`src/rtl/edisk_multi_ctrl_pkg.sv`:
```
// Shared constants for the E-disk mapper: control-register bit positions,
// disk-count limit and the ed_page width helper.
package edisk_multi_ctrl_pkg;

  localparam int MAX_DISKS = 8;

  // Control register layout, one byte per disk
  localparam int CTL_WIN_E000  = 7;  // window also covers E000-FFFF
  localparam int CTL_WIN_8000  = 6;  // window also covers 8000-9FFF
  localparam int CTL_WIN_EN    = 5;  // window enable (A000-DFFF always mapped)
  localparam int CTL_STK_EN    = 4;  // stack enable
  localparam int CTL_STK_PG_LO = 2;  // [3:2] stack page
  localparam int CTL_WIN_PG_LO = 0;  // [1:0] window page

  // Width of ed_page: pages 1..4*n plus the "main RAM" code 0
  function automatic int page_w(input int n);
    return $clog2(4 * n + 1);
  endfunction

endpackage

```
`src/rtl/edisk_multi_ctrl_if.sv`:
```
// CPU-side bus of the E-disk mapper: IO port decode, status word, memory
// address and the page/readback results.
interface edisk_multi_ctrl_if #(
  parameter int NUM_DISKS = 4
) ();
  import edisk_multi_ctrl_pkg::*;

  localparam int PW = page_w(NUM_DISKS);

  logic [7:0]    io_addr;
  logic          io_wr;
  logic          io_rd;
  logic [7:0]    din;
  logic [7:0]    dout;
  logic          sel;
  logic [15:0]   addr;
  logic          ram_read;
  logic          write_n;
  logic          io_stack;
  logic [PW-1:0] ed_page;
  logic          ed_active;

  modport master (
    output io_addr, io_wr, io_rd, din, addr, ram_read, write_n, io_stack,
    input  dout, sel, ed_page, ed_active
  );

  modport slave (
    input  io_addr, io_wr, io_rd, din, addr, ram_read, write_n, io_stack,
    output dout, sel, ed_page, ed_active
  );

endinterface

```
`src/rtl/edisk_multi_ctrl_decode.sv`:
```
// Per-disk hit decode: from one control byte, the top address bits and the
// CPU status word, flag a stack or window hit and pick the 2-bit page.
module edisk_multi_ctrl_decode (
  input  logic [7:0] i_ctl,
  input  logic [2:0] i_addr_hi,   // addr[15:13]
  input  logic       i_mem,       // memory cycle (read or write)
  input  logic       i_io_stack,
  output logic       o_stk_hit,
  output logic       o_win_hit,
  output logic [1:0] o_page
);
  import edisk_multi_ctrl_pkg::*;

  logic w_region;

  // A000-DFFF always; E000-FFFF and 8000-9FFF only when their bits are set
  assign w_region = (i_addr_hi[1] ^ i_addr_hi[0])
                  | (i_ctl[CTL_WIN_E000] &  i_addr_hi[1] &  i_addr_hi[0])
                  | (i_ctl[CTL_WIN_8000] & ~i_addr_hi[1] & ~i_addr_hi[0]);

  assign o_stk_hit = i_ctl[CTL_STK_EN] & i_io_stack & i_mem;
  assign o_win_hit = i_ctl[CTL_WIN_EN] & i_mem & i_addr_hi[2] & w_region;

  // A disk chosen for a window hit never has a stack hit, so one page mux suffices
  assign o_page = o_stk_hit ? i_ctl[CTL_STK_PG_LO +: 2] : i_ctl[CTL_WIN_PG_LO +: 2];

endmodule

```
`src/rtl/edisk_multi_ctrl.sv`:
```
// Multi-channel E-disk mapper: one control register per 256KB disk, written
// through consecutive IO ports, mapped into CPU stack/window cycles to form
// the SDRAM page index prepended to the CPU address.
module edisk_multi_ctrl #(
  parameter int         NUM_DISKS = 4,
  parameter logic [7:0] BASE_PORT = 8'h10,
  parameter bit         EXCLUSIVE = 1'b0,
  parameter bit         READBACK  = 1'b1
) (
  input logic               clk_sys,
  input logic               reset_n,
  edisk_multi_ctrl_if.slave bus
);
  import edisk_multi_ctrl_pkg::*;

  localparam int PW = page_w(NUM_DISKS);

  logic [7:0]           r_ctl [NUM_DISKS];
  logic                 r_old_we;
  logic [7:0]           w_idx;
  logic                 w_sel;
  logic                 w_wr_hit;
  logic                 w_wr_edge;
  logic                 w_mem;
  logic                 w_excl_clr;
  logic [NUM_DISKS-1:0] w_stk;
  logic [NUM_DISKS-1:0] w_win;
  logic [1:0]           w_dpage [NUM_DISKS];
  logic [PW-1:0]        w_page;
  logic [7:0]           w_rd;
  logic                 w_unused;

  assign w_idx      = bus.io_addr - BASE_PORT;
  assign w_sel      = (w_idx < 8'(NUM_DISKS));
  assign w_wr_hit   = bus.io_wr & w_sel;
  assign w_wr_edge  = w_wr_hit & ~r_old_we;
  assign w_mem      = bus.ram_read | ~bus.write_n;
  assign w_excl_clr = EXCLUSIVE & (bus.din[CTL_WIN_EN] | bus.din[CTL_STK_EN]);

  // Register file: one write per rising edge of the port strobe, plus exclusive clear
  always_ff @(posedge clk_sys or negedge reset_n) begin
    if (!reset_n) begin
      r_old_we <= 1'b0;
      // NOTE: the register file is a handful of flops, not a RAM, so it is reset here
      for (int i = 0; i < NUM_DISKS; i++) r_ctl[i] <= 8'h00;
    end else begin
      // NOTE: non-blocking updates so every disk sees the same pre-edge state
      r_old_we <= w_wr_hit;
      for (int i = 0; i < NUM_DISKS; i++) begin
        if (w_wr_edge && (w_idx == 8'(i))) begin
          r_ctl[i] <= bus.din;
        end else if (w_wr_edge && w_excl_clr) begin
          r_ctl[i][CTL_WIN_EN] <= 1'b0;
          r_ctl[i][CTL_STK_EN] <= 1'b0;
        end
      end
    end
  end

  for (genvar g = 0; g < NUM_DISKS; g++) begin : g_dec
    edisk_multi_ctrl_decode u_dec (
      .i_ctl      (r_ctl[g]),
      .i_addr_hi  (bus.addr[15:13]),
      .i_mem      (w_mem),
      .i_io_stack (bus.io_stack),
      .o_stk_hit  (w_stk[g]),
      .o_win_hit  (w_win[g]),
      .o_page     (w_dpage[g])
    );
  end

  // Priority encode: any stack hit beats any window hit, lowest disk wins
  always_comb begin
    // NOTE: default first so no path leaves w_page unassigned (no latch)
    w_page = '0;
    if (|w_stk) begin
      for (int i = NUM_DISKS - 1; i >= 0; i--)
        if (w_stk[i]) w_page = PW'(1 + 4 * i) + PW'(w_dpage[i]);
    end else begin
      for (int i = NUM_DISKS - 1; i >= 0; i--)
        if (w_win[i]) w_page = PW'(1 + 4 * i) + PW'(w_dpage[i]);
    end
  end

  // Readback mux: selected control byte, or FF when off-range, disabled or in reset
  always_comb begin
    w_rd = 8'hFF;
    if (reset_n && w_sel && READBACK) begin
      for (int i = 0; i < NUM_DISKS; i++)
        if (w_idx == 8'(i)) w_rd = r_ctl[i];
    end
  end

  assign bus.dout      = w_rd;
  assign bus.sel       = w_sel;
  assign bus.ed_page   = w_page;
  assign bus.ed_active = |w_page;

  // io_rd has no side effects and only addr[15:13] selects a region
  assign w_unused = &{1'b0, bus.io_rd, bus.addr[12:0]};

endmodule

```
`src/flat_wrapper.sv`:
```
// flat-port wrapper written by rule: the top's interface ports become plain ports
module edisk_multi_ctrl_flat import edisk_multi_ctrl_pkg::*;
#(
  parameter int         NUM_DISKS = 4,
  parameter logic [7:0] BASE_PORT = 8'h10,
  parameter bit         EXCLUSIVE = 1'b0,
  parameter bit         READBACK  = 1'b1
)
  (clk_sys, reset_n, bus_io_addr, bus_io_wr, bus_io_rd, bus_din, bus_addr, bus_ram_read, bus_write_n, bus_io_stack, bus_dout, bus_sel, bus_ed_page, bus_ed_active);
  edisk_multi_ctrl_if #(.NUM_DISKS(NUM_DISKS)) bus_i ();
  input logic clk_sys;
  input logic reset_n;
  input wire logic [$bits(bus_i.io_addr)-1:0] bus_io_addr;
  input wire logic [$bits(bus_i.io_wr)-1:0] bus_io_wr;
  input wire logic [$bits(bus_i.io_rd)-1:0] bus_io_rd;
  input wire logic [$bits(bus_i.din)-1:0] bus_din;
  input wire logic [$bits(bus_i.addr)-1:0] bus_addr;
  input wire logic [$bits(bus_i.ram_read)-1:0] bus_ram_read;
  input wire logic [$bits(bus_i.write_n)-1:0] bus_write_n;
  input wire logic [$bits(bus_i.io_stack)-1:0] bus_io_stack;
  output wire logic [$bits(bus_i.dout)-1:0] bus_dout;
  output wire logic [$bits(bus_i.sel)-1:0] bus_sel;
  output wire logic [$bits(bus_i.ed_page)-1:0] bus_ed_page;
  output wire logic [$bits(bus_i.ed_active)-1:0] bus_ed_active;
  assign bus_i.io_addr = bus_io_addr;
  assign bus_i.io_wr = bus_io_wr;
  assign bus_i.io_rd = bus_io_rd;
  assign bus_i.din = bus_din;
  assign bus_i.addr = bus_addr;
  assign bus_i.ram_read = bus_ram_read;
  assign bus_i.write_n = bus_write_n;
  assign bus_i.io_stack = bus_io_stack;
  assign bus_dout = bus_i.dout;
  assign bus_sel = bus_i.sel;
  assign bus_ed_page = bus_i.ed_page;
  assign bus_ed_active = bus_i.ed_active;
  edisk_multi_ctrl #(.NUM_DISKS(NUM_DISKS), .BASE_PORT(BASE_PORT), .EXCLUSIVE(EXCLUSIVE), .READBACK(READBACK)) u_core (.clk_sys(clk_sys), .reset_n(reset_n), .bus(bus_i));
endmodule
```
`config.mk`:
```
export PLATFORM = asap7
export DESIGN_NAME = edisk_multi_ctrl_flat
export DESIGN_NICKNAME = d
export VERILOG_FILES = /design/src/rtl/edisk_multi_ctrl_pkg.sv /design/src/rtl/edisk_multi_ctrl_if.sv /design/src/rtl/edisk_multi_ctrl_decode.sv /design/src/rtl/edisk_multi_ctrl.sv /design/src/flat_wrapper.sv
export SDC_FILE = /design/constraint.sdc
export NUM_CORES = 1
export LEC_CHECK = 0
export ABC_CLOCK_PERIOD_IN_PS = 610
export BUFFER_PORTS_ARGS = -buffer_cell BUFx2_ASAP7_75t_R
export CORE_MARGIN = 2.5
export CORE_UTILIZATION = 51
export CORNER = TC
export DETAILED_ROUTE_END_ITERATION = 6
export PLACE_DENSITY = 0.78
export SYNTH_ARGS = -nofsm -noshare
export SYNTH_HDL_FRONTEND = slang
export SYNTH_SLANG_ARGS = --single-unit
```
`constraint.sdc`:
```
# times in ps, capacitances in fF
create_clock -name clk_sys -period 610 [get_ports clk_sys]
set_clock_uncertainty 15 [all_clocks]
set_input_delay 183 -clock clk_sys [delete_from_list [all_inputs] [get_ports clk_sys]]
set_output_delay 183 -clock clk_sys [all_outputs]
set_load 0.5 [all_outputs]
```
==> flow_summary.ini, run 1 <==
[synth]
synth.distinct_cells = 35
syn-instance-count = 292
avgSynthCellArea_um2 = 0.127
yosys_warnings = 1
syn_area_um2 = 37.0
prevailing_post_synth_register_cell = DFFASRHQNx1_ASAP7_75t_R
synth_top_cells_by_area = DFFASRHQNx1_ASAP7_75t_R (34%), NAND2x1_ASAP7_75t_R (10%), OA21x2_ASAP7_75t_R (9.4%), AO21x1_ASAP7_75t_R (5.2%), NOR2x1_ASAP7_75t_R (4.7%)
asyncSetResetFlopFracSynth = 1.00
synth.ff_latch_count = 33
synth.top_cell.area_share = 0.338
synth_largest_area_cell = DFFASRHQNx1_ASAP7_75t_R
proportion_of_synthesized_chip_area_in_sequential_cells = 0.338

[floorplanning]
design.die.area_um2 = 183
floorplan.initialDensity = 0.539
die_w_um = 13.5
io_pins = 54
placeableCoreArea_um2 = 68.7
row_cnt = 30
fp.dieH_um = 13.5

[routing]
routed-wl-m4_um = 64
route.detailed.wl_per_inst_um = 1.90
wirelength_m2_um = 325
drc = 0
route.detailed.vias_per_inst = 6.65
vias = 2926
detailedRoute.firstPassIterationCount = 5
ant_nets = 0
drt-total-wl_um = 834
detail_route.iter0.violations = 34
wl_m3_um = 407

[timing]
max_slew.worst_pin.slew_ps = 148
rsz_0062_raised_after_global_routing = yes
postLayoutSetupSlackWorst_ps = -45.7
hold_vio_cnt_final = 0
post-route-period-util = 1.07
report.final.slew_viol_count = 0
post-route-min-period_ps = 656
report.final.setup_viol = 3
max_clock_freq_ghz = 1.53
slew-limit-headroom = 0.539
fin_worst_hold_slack_ps = 60.2

[pwr]
power.switching_fraction = 0.304
pwr-share-clk = 0.273
powerDensity_mw_per_mm2 = 2960
p_switching_w = 0.0000407
share_comb_of_total_power = 0.285
leakage_nw = 38.9
seq_power_share = 0.442
p_int_w = 0.0000930
power.total_w = 0.000134
peakVddDrop_mv = 0.878

[place]
io_buffers = 39
hpwlAfterDp_um = 670
globalplace.congestion = 0.595
dp_cells = 428

[layout]
fin_nets = 418
fillerInstances = 386
fraction_of_layout_instances_using_a_drive_strength_above_1 = 0.408
multiInputGateArea_um2 = 21.7
area_growth_syn_to_layout_pct = 21.9
layout.cells.non_filler = 440
layout.cells.most_common_list = NAND2x1_ASAP7_75t_R (44), BUFx2_ASAP7_75t_R (36), OA21x2_ASAP7_75t_R (34)
mostFrequentLayoutCell = NAND2x1_ASAP7_75t_R
area.sequential_um2 = 12.5
diodes = 0

[critical_path]
timing_worst_setup_path_type = in -> out
start_kind = primary input
worstSetupEndpointType = output port
worstPathArrival_ps = 458
worst-path-max-fanout = 4
critPathRequiredTime_ps = 412

[cts]
cts_hold_buf = 0
clkSlewWorstSetupHoldPaths_ps = 31
tritoncts = built
insertion_delay_ps = 51
cts_htree_levels = 2
clk_path_buf_depth = 2
cts-buffers-inserted = 5
sink_count = 33
cts_root_buffer = BUFx2_ASAP7_75t_R

[run]
max_cap_viol_count = 0

[outcome]
failed_checks = setup timing
status = finished with violations

[grt]
vias_in_the_first_global_route = 2687
grt_first_pass_wirelength_mm = 1.31
grtUsageTotal = 0.0543
grt_max_degree = 34
grt_overflow = 0

[min_path]
min-delay-path-class = reg -> reg
synthesized netlist by cell type, types with 2 or more instances:
cell type and number:
OR2x4_ASAP7_75t_R 2, AND4x1_ASAP7_75t_R 2, BUFx3_ASAP7_75t_R 3, AO21x2_ASAP7_75t_R 3
NOR3x1_ASAP7_75t_R 2, OA211x2_ASAP7_75t_R 11, OR2x2_ASAP7_75t_R 6, OR3x1_ASAP7_75t_R 10
AO21x1_ASAP7_75t_R 22, AOI211x1_ASAP7_75t_R 3, XOR2x2_ASAP7_75t_R 4, AO221x1_ASAP7_75t_R 10
BUFx6f_ASAP7_75t_R 2, BUFx2_ASAP7_75t_R 14, OA21x2_ASAP7_75t_R 34, AO22x2_ASAP7_75t_R 2
NOR2x1_ASAP7_75t_R 20, AND3x1_ASAP7_75t_R 6, AND2x2_ASAP7_75t_R 7, XNOR2x2_ASAP7_75t_R 3
NAND2x1_ASAP7_75t_R 44, INVx2_ASAP7_75t_R 2, INVx1_ASAP7_75t_R 26, OR4x1_ASAP7_75t_R 7
OAI21x1_ASAP7_75t_R 3, AOI21x1_ASAP7_75t_R 3, DFFASRHQNx1_ASAP7_75t_R 33
power groups by stage:
stage               clock network, W  registers [W]  logic [W]
CTS                        0.0000368      0.0000590  0.0000373
finish                     0.0000365      0.0000591  0.0000381
detailed placement                 0      0.0000609  0.0000362
floorplan                          0      0.0000602  0.0000254
global placement                   0      0.0000609  0.0000359
global route               0.0000387      0.0000592  0.0000400
per-stage QoR:
| step | util | instance area (um2) | setup TNS, ps | setup slack, ps |
|---|---|---|---|---|
| finish | 0.658 | 45.2 | -49.6 | -45.7 |
| CTS | 0.654 | 44.9 | -49.3 | -45.7 |
| global placement | 0.636 | 43.7 | -79.4 | -56.4 |
| floorplan | - | 38.5 | -15.5 | -15.5 |
| global route | 0.658 | 45.2 | -64.1 | -49.7 |
| detailed placement | 0.636 | 43.7 | -88.1 | -59.8 |
worst max-delay path, stage by stage:
cell and delay (ps):
BUFx12f_ASAP7_75t_R 13, AND2x4_ASAP7_75t_R 19, AO22x2_ASAP7_75t_R 28, OR3x4_ASAP7_75t_R 49, AO21x1_ASAP7_75t_R 24, OA211x2_ASAP7_75t_R 36
OR5x1_ASAP7_75t_R 39, OR4x2_ASAP7_75t_R 45, BUFx3_ASAP7_75t_R 19
timing repair:
action / in CTS / in global routing
resized for setup: 12 / 5
pin swaps: 9 / 5
setup buffers: 2 / 2
endpoints found under the setup margin: 5 / 5
kinds of logic after synthesis:
group	share of synthesized area
AOI/OAI and AO/OA	0.282
buffers and inverters	0.0764
other	0.00118
xor gates and xnor gates	0.0303
and+or+nand+nor	0.272
DFF	0.338
per-layer routing:
metal / share of wire / track usage / vias up
M1: - / - / 1145
M2: 0.39 / 0.120 / 1599
M3: 0.49 / 0.109 / 150
M4: 0.077 / 0.0168 / 32
M5: 0.043 / 0.0169 / 0
M6: 0 / 0 / 0
M7: 0 / 0 / -
area by class of cell:
class / count / share of cell area
Sequential cell: 33 / 0.277
Multi-Input combinational cell: 211 / 0.481
Timing Repair Buffer: 67 / 0.128
Clock buffer: 7 / 0.0136
Inverter: 28 / 0.0284
Clock inverter: 1 / 0.00161
Tap cell: 60 / 0.0387
Tie cell: 33 / 0.0320
sequential cells by signal, summed over array words and instances, names as in the netlist:
register,flops
u_core.r_old_we,1
u_core.r_ctl,32
worst paths after layout:
kind	start	to	slack [ps]	cells past startpoint
max	bus_addr[14]	bus_ed_active	-46	9
min	u_core.r_ctl[23]	u_core.r_ctl[23]	60	2
max reg2reg	u_core.r_old_we	u_core.r_ctl[8]	349	4
min reg2reg	u_core.r_ctl[23]	u_core.r_ctl[23]	60	2
max in group asynchronous	reset_n	u_core.r_ctl[19]	407	2
min in group asynchronous	reset_n	u_core.r_old_we	142	2
Note: power is estimated with default switching activity, not from simulation.
==> inputs of run 2 (changes only) <==
ABC_CLOCK_PERIOD_IN_PS = 530   (was 610)
clock period = 530 ps   (was 610 ps; I/O delays follow)
==> run 2 against run 1 <==
Against the previous run:
- the run still ends with setup timing unresolved
- core utilization rose by 3.1 points
- critical path depth did not move
- worst hold slack improved by 1.6 ps
- power rose by 26%
- first-iteration DRC count rose by 85%
- final cell count rose by 3.4%
- sequential share of layout area fell by 1.2 points
- combinational power rose by 23%
- sequential cell count did not move
- count of clock-buffer cells in the layout rose by 1
- largest cell class unchanged
==> flow_summary.ini, run 2 (same netlist as run 1, synthesis figures left out) <==
[timing]
max_slew.worst_pin.slew_ps = 147
report.final.setup_viol = 5
rsz_0062_raised_after_global_routing = yes
post-route-period-util = 1.14
slew-limit-headroom = 0.541
hold_vio_cnt_final = 0
report.final.slew_viol_count = 0
max_clock_freq_ghz = 1.65
post-route-min-period_ps = 607
postLayoutSetupSlackWorst_ps = -76.7

[layout]
fin_nets = 433
area_growth_syn_to_layout_pct = 27.6
flip_flop_count_of_the_largest_register_all_copies_and_words_added = 32
fillerInstances = 396
postLayoutCellArea_um2 = 47.3
layout.cells.non_filler = 455
biggestRegsByFlops = u_core.r_ctl: 32 flops, u_core.r_old_we: 1 flops
final_core_util = 0.688
registers.top_by_ff_count = u_core.r_ctl
mostFrequentLayoutCell = NAND2x1_ASAP7_75t_R
layout.cells.most_common_list = NAND2x1_ASAP7_75t_R (44), BUFx3_ASAP7_75t_R (43), BUFx2_ASAP7_75t_R (35)
fraction_of_layout_instances_using_a_drive_strength_above_1 = 0.433
diodes = 0

[place]
dpl_cell_area_um2 = 45.1
io_buffers = 39
dp_cells = 442
preCtsSetupSlack_ps = -89.6
globalplace.congestion = 0.596
hpwlAfterDp_um = 720

[cts]
sink_count = 33
insertion_delay_ps = 51
tritoncts = built
clk_path_buf_depth = 2
clkSlewWorstSetupHoldPaths_ps = 31
cts_hold_buf = 0
cts-buffers-inserted = 5
cts_htree_levels = 2
cts_root_buffer = BUFx2_ASAP7_75t_R

[critical_path]
worst-path-max-fanout = 4
timing_worst_setup_path_type = in -> out
start_kind = primary input
critPathRequiredTime_ps = 356
worstSetupEndpointType = output port
worstPathArrival_ps = 433

[routing]
drc = 0
detail_route.iter0.violations = 63
route.detailed.vias_per_inst = 6.75
ant_nets = 0
route.detailed.wl_per_inst_um = 1.96
vias = 3072
drt-total-wl_um = 893
detailedRoute.firstPassIterationCount = 3

[floorplanning]
row_cnt = 30
fp.dieH_um = 13.5
placeableCoreArea_um2 = 68.7
floorplan.initialDensity = 0.539
io_pins = 54
die_w_um = 13.5
design.die.area_um2 = 183

[grt]
grt_overflow = 0
grtUsageTotal = 0.0595
grt_max_degree = 34
grt_first_pass_wirelength_mm = 1.41
vias_in_the_first_global_route = 2774

[pwr]
powerDensity_mw_per_mm2 = 3560
peakVddDrop_mv = 1.04
leakage_nw = 43.3

[run]
max_cap_viol_count = 0

[min_path]
min-delay-path-class = reg -> reg

[outcome]
failed_checks = setup timing
status = finished with violations
[run 2: report_power, final]
part | switching (W) | internal (W)
Clock | 0.0000240 | 0.0000300
Combinational | 0.0000216 | 0.0000250
Sequential | 0.00000249 | 0.0000650
Total | 0.0000481 | 0.000120
[run 2: through the flow]
step | setup TNS (ps) | power, W | hold slack, ps
after global routing | -211 | 0.000172 | 64.0
final | -188 | 0.000168 | 61.8
after global placement | -238 | 0.000112 | 62.2
after CTS | -187 | 0.000168 | 61.3
after floorplan | -47.4 | 0.0000985 | 56.9
after detailed placement | -245 | 0.000113 | 62.9
[run 2: final cells by class]
class / instances / area, um2 / area share
Multi-Input combinational cell: 211 / 21.8 / 0.462
Sequential cell: 33 / 12.5 / 0.265
Timing Repair Buffer: 82 / 7.49 / 0.159
Tap cell: 60 / 1.75 / 0.0370
Tie cell: 33 / 1.44 / 0.0305
Inverter: 28 / 1.31 / 0.0278
Clock buffer: 8 / 0.919 / 0.0194
[run 2: layer usage]
layer  vias up  GRT usage  routed length [um]
M7           -          0                   0
M6           0          0                   0
M5           0     0.0183                  35
M4          37     0.0192                  82
M3         181      0.118                 446
M2        1679      0.132                 328
M1        1175          -                   -
[run 2: timing repair]
| action | CTS | global route |
|---|---|---|
| pin swaps | 15 | 8 |
| setup endpoints to repair | 5 | 13 |
| resized for setup | 23 | 3 |
| setup buffers | 4 | 1 |
[run 2: worst paths after layout]
path / from / endpoint / slack, ps / cells past startpoint
max: bus_addr[14] / bus_ed_active / -77 / 9
min: u_core.r_ctl[7] / u_core.r_ctl[7] / 62 / 2
max reg2reg: u_core.r_old_we / u_core.r_ctl[3] / 277 / 4
min reg2reg: u_core.r_ctl[7] / u_core.r_ctl[7] / 62 / 2
max in group asynchronous: reset_n / u_core.r_ctl[19] / 349 / 2
min in group asynchronous: reset_n / u_core.r_old_we / 117 / 2
[run 2: worst max-delay path, stage by stage]
cell	delay, ps
BUFx12f_ASAP7_75t_R	13
AND2x4_ASAP7_75t_R	20
AO22x2_ASAP7_75t_R	28
OR3x4_ASAP7_75t_R	49
AO21x1_ASAP7_75t_R	24
OA211x2_ASAP7_75t_R	36
OR5x1_ASAP7_75t_R	39
OR4x2_ASAP7_75t_R	45
BUFx3_ASAP7_75t_R	19
